`config.mk`:
```
export PLATFORM = ihp-sg13g2
export DESIGN_NAME = register_file
export DESIGN_NICKNAME = d
export VERILOG_FILES = /design/src/rtl/register_file_pkg.sv /design/src/rtl/register_file.sv
export SDC_FILE = /design/constraint.sdc
export NUM_CORES = 2
export LEC_CHECK = 0
export ABC_CLOCK_PERIOD_IN_PS = 1270
export BUFFER_PORTS_ARGS = -buffer_cell sg13g2_buf_4
export CAP_MARGIN = 20
export CORE_ASPECT_RATIO = 0.8
export CORE_UTILIZATION = 55
export DETAILED_ROUTE_END_ITERATION = 6
export PLACE_DENSITY = 0.85
export SLEW_MARGIN = 30
export SYNTH_ARGS = -nofsm -noshare
export SYNTH_HDL_FRONTEND = slang
export SYNTH_SLANG_ARGS = --single-unit
```
`constraint.sdc`:
```
create_clock -name clk -period 1.27 [get_ports clk]
set_clock_uncertainty 0.1 [all_clocks]
set_input_delay 0.127 -clock clk [delete_from_list [all_inputs] [get_ports clk]]
set_output_delay 0.127 -clock clk [all_outputs]
set_load 0.02 [all_outputs]
```
`src/rtl/register_file_pkg.sv`:
```
// Shared architectural constants for the register file, ALU, decoder and core top.
package register_file_pkg;

    localparam int XLEN       = 32;
    localparam int REG_ADDR_W = 5;
    localparam int NUM_REGS   = 32;
    localparam int WCOUNT_W   = 16;

    localparam logic [REG_ADDR_W-1:0] ZERO_REG = 5'd0;

    // x0 is hardwired to zero, so it is never a legal write target.
    function automatic logic is_writable(input logic [REG_ADDR_W-1:0] addr);
        return addr != ZERO_REG;
    endfunction

endpackage

```
`src/rtl/register_file.sv`:
```
// Two-read / one-write integer register file with optional write-to-read forwarding
// and a count of committed writes.
module register_file
    import register_file_pkg::REG_ADDR_W, register_file_pkg::NUM_REGS,
           register_file_pkg::WCOUNT_W, register_file_pkg::ZERO_REG,
           register_file_pkg::is_writable;
#(
    parameter int BYPASS = 1,
    parameter int XLEN   = register_file_pkg::XLEN
) (
    input  logic                  clk,
    input  logic                  rst,
    input  logic [REG_ADDR_W-1:0] A1,
    input  logic [REG_ADDR_W-1:0] A2,
    input  logic [REG_ADDR_W-1:0] A3,
    input  logic [XLEN-1:0]       WD3,
    input  logic                  WE3,
    output logic [XLEN-1:0]       RD1,
    output logic [XLEN-1:0]       RD2,
    output logic [WCOUNT_W-1:0]   WriteCount
);

    logic [XLEN-1:0]     regs_q [NUM_REGS];
    logic [XLEN-1:0]     regs_d [NUM_REGS];
    logic [WCOUNT_W-1:0] write_count_q;
    logic [WCOUNT_W-1:0] write_count_d;
    logic                wr_fire;
    logic                fwd_en;

    // Gating with rst keeps a write presented during reset from forwarding as well.
    always_comb begin
        wr_fire = 1'b0;
        if (WE3 === 1'b1 && rst) begin
            wr_fire = is_writable(A3);
        end
        fwd_en = (BYPASS != 0) && wr_fire;
    end

    always_comb begin
        regs_d        = regs_q;
        write_count_d = write_count_q;
        if (wr_fire) begin
            regs_d[A3]    = WD3;
            write_count_d = write_count_q + 1'b1;
        end
        regs_d[ZERO_REG] = '0;
    end

    always_ff @(posedge clk or negedge rst) begin
        if (!rst) begin
            for (int i = 0; i < NUM_REGS; i++) begin
                regs_q[i] <= '0;
            end
            write_count_q <= '0;
        end else begin
            regs_q        <= regs_d;
            write_count_q <= write_count_d;
        end
    end

    always_comb begin
        RD1 = regs_q[A1];
        if (A1 == ZERO_REG) begin
            RD1 = '0;
        end else if (fwd_en && A1 == A3) begin
            RD1 = WD3;
        end

        RD2 = regs_q[A2];
        if (A2 == ZERO_REG) begin
            RD2 = '0;
        end else if (fwd_en && A2 == A3) begin
            RD2 = WD3;
        end
    end

    assign WriteCount = write_count_q;

endmodule

```
==> flow_summary.json <==
{
  "status": "finished, violations left",
  "violations": "max-fanout violations, negative setup slack",
  "cts_buffers": 175,
  "start_util_pct": 55.72,
  "syn-num-nets": 4308,
  "startpoint_type": "register",
  "synth_top_area_share_pct": 48.07,
  "clk_pin_slew_ns": 0.03,
  "route.detailed.drc": 0,
  "htreeDepth": 5,
  "seqPwrFrac_pct": 53.5,
  "yosysWarnings": 1,
  "place_hpwl_mm": 207.6,
  "p_switching_w": 0.01941,
  "hold_viol": 0,
  "yosysTopAreaCell": "dfrbpq_1",
  "drive_gt1_share_pct": 25.19,
  "cp.arrival_ns": 1.92,
  "power.leakage_nw": 4966,
  "syn_area_um2": 102700,
  "cp_max_fo": 2,
  "finalInstanceArea_um2": 128700,
  "tapCellCount": 0,
  "p_int_w": 0.07625,
  "metal4_usage_pct": 3.594,
  "grt_use_metal3_pct": 27.15,
  "period_needed_ns": 2.150,
  "firstDrtPassIters": 5,
  "routed_via_density": 8.692,
  "fillers": 6465,
  "drt_iter0_drc": 6441,
  "setup_viol": 484,
  "nNetsFinal": 5787,
  "cpPeakStageDelay_ns": 0.26,
  "core_um2": 184400,
  "die_x_um": 518.2,
  "drt-total-wl_mm": 326.4,
  "clock-sinks": 1008,
  "synth_top_flop_cell": "dfrbpq_1",
  "grt_usage_pct": 17.34,
  "worstMarginPinSlew_ns": 0.4977,
  "wire_per_inst_um": 56.89,
  "insertion_delay_ns": 0.44,
  "fin_tns_setup_ns": -58.10,
  "drv_cap": 0,
  "slew_headroom_pct": 80.15,
  "switching_share_pct": 20.29,
  "syn_to_final_growth_pct": 25.29,
  "placed_area_um2": 116200,
  "n_antenna_cell": 0,
  "pwr_density_cell_nw_per_um2": 743.3,
  "drtAntennaViolNets": 0,
  "layoutNonFillerInstCount": 5737,
  "hold_slack_ns": 0.02610,
  "gr-usage-metal2_pct": 39.71,
  "power_w": 0.09566,
  "ios": 130,
  "cp_top_family": "compound AO/OA/AOI/OAI gates",
  "hp-class": "primary input to register",
  "setup_ws_ns": -0.8798,
  "clock.fmax_mhz": 465.2,
  "busiest_layer": "Metal2",
  "maxSlewViolCount": 0,
  "cts_buffer_depth": 4,
  "crit_buf_inv": 2,
  "gp_congestion": 0.5643,
  "p_comb_share_pct": 13.9,
  "fin_crit_sh_pct": 169.3,
  "ys_seq_elements": 1008,
  "grt_pass1_wl_mm": 425.0,
  "drv_fanout": 1,
  "cts_root_buffer": "buf_16",
  "cts_tree": "built",
  "path_class": "register to output port",
  "cp-end-kind": "output port",
  "portBuffers": 129,
  "cpMaxStageDelayCell": "a221oi_1",
  "synthCells": 4258,
  "num_vias": 49864,
  "antenna_found_initial": 0,
  "grt_start_max_net_pins": 17,
  "rsz0062_at_grt": "true",
  "syn_area_per_cell_um2": 24.13,
  "grt_overflow": 0,
  "synthTopCellsByArea": "dfrbpq_1 48%, mux2_1 18%, mux4_1 15%",
  "rows": 101,
  "fp.dieH_um": 421.6,
  "dp.cells": 5411,
  "required_ns": 1.04,
  "synth-seq-area-share_pct": 48.07,
  "power.share.clock_pct": 32.6,
  "yosys.cell_types.count": 37,
  "grt_pass1_vias": 46197,
  "cp_cell_sequence": "mux2_1 -> a22oi_1 -> o21ai_1 -> nand2_1 -> a221oi_1 -> buf_2 -> a21o_1 -> buf_8",
  "ir_drop_mv": 22.74,
  "die_area_um2": 218400
}
==> cells in the final DEF (no fill, tap or decap), types with 7 or more instances in the layout <==
master,n
a21o_1,29
a21oi_1,25
a21oi_2,30
a221oi_1,106
a22oi_1,123
and2_1,16
buf_1,887
buf_16,272
buf_2,286
buf_4,203
buf_8,333
dfrbpq_1,815
dfrbpq_2,193
dlygate4sd3_1,32
inv_1,42
mux2_1,978
mux2_2,13
mux4_1,396
nand2_1,244
nand2_2,31
nand2b_1,72
nand3_1,22
nor2_1,62
nor2_2,23
nor2b_1,26
nor3_1,7
nor3_2,18
nor4_2,21
o21ai_1,335
or2_1,30
xnor2_1,17
xor2_1,9
==> what timing repair did <==
item / 4_1_cts / 5_1_grt
resized for setup: 323 / 273
endpoints found under the setup margin: 237 / 542
hold buffers: 32 / 0
hold endpoints to repair: 648 / 0
setup buffers: 65 / 72
pin swaps: 145 / 139
gates cloned: 0 / 0
==> layer usage <==
layer | up-vias | wire length [um] | part of all wire [%]
Metal5 | - | 2956 | 0.91
Metal3 | 5190 | 134700 | 41
Metal4 | 271 | 48250 | 15
Metal2 | 24296 | 140400 | 43
Metal1 | 20107 | - | -
==> sequential cells by signal, summed over array words and instances, names as in the netlist <==
register	count
regs_q	992
WriteCount	16
==> power by group through the flow <==
stage | logic [W] | clock network, W | registers, W
after floorplan | 0.00752 | 0 | 0.0502
after global placement | 0.0111 | 0 | 0.0506
after detailed placement | 0.0115 | 0 | 0.0508
after CTS | 0.0124 | 0.0304 | 0.0508
after global routing | 0.0138 | 0.0320 | 0.0513
final | 0.0133 | 0.0312 | 0.0511
==> synthesized netlist by cell type (6+ instances only) <==
master       n
a21o_1      31
a21oi_1     54
a221oi_1   106
a22oi_1    123
and2_1      19
buf_1      167
buf_2       79
buf_4      123
buf_8      162
dfrbpq_1  1008
inv_1       42
mux2_1     991
mux4_1     396
nand2_1    271
nand2b_1    76
nand3_1     22
nand4_1      6
nor2_1      81
nor2b_1     32
nor3_1      21
nor4_1      12
nor4_2      12
o21ai_1    335
or2_1       30
xnor2_1     17
xor2_1       9
==> area by class of cell <==
class                   count  area [um2]  share of cell area, %
multi-input cells        2669       46010                  35.75
clock buffers             177        8029                  6.238
inverters                  47       268.5                 0.2086
flip-flops and latches   1008       49730                  38.64
repair buffers           1836       24670                  19.16
==> final timing paths <==
kind / depth (start not counted) / to / start / slack, ns
worst max register to register: 5 / WriteCount[15] / WriteCount[4] / 0.10
worst min-delay path: 5 / WriteCount[0] / A3[2] / 0.03
max in group asynchronous: 7 / regs_q[225] / rst / -0.14
worst min register to register: 1 / WriteCount[15] / WriteCount[15] / 0.18
min in group asynchronous: 4 / regs_q[557] / rst / 0.17
worst max-delay path: 8 / RD2[11] / regs_q[907] / -0.88
==> tightest hold or removal path: stages <==
cell and delay, ns:
buf_4 0.08, inv_4 0.03, a21oi_2 0.08, buf_1 0.13, xor2_1 0.08
==> logic make-up after synthesis <==
logic type	after synthesis	synth area share [%]
and+or+nand+nor	606	5.009
xor gates and xnor gates	26	0.3674
muxes	1387	32.19
buffers and inverters	581	7.729
AOI/OAI and AO/OA	650	6.630
DFF	1008	48.07
==> through the flow <==
| step | utilization [%] | setup slack, ns |
|---|---|---|
| 6_report | 69.81 | -0.8798 |
| 5_1_grt | 69.81 | -0.9974 |
| 4_1_cts | 68.69 | -0.7395 |
| 3_5_place_dp | 63.01 | -0.8233 |
| 3_3_place_gp | 63.00 | -0.8400 |
| 2_1_floorplan | - | -0.05223 |
Note: power is estimated with default switching activity, not from simulation.
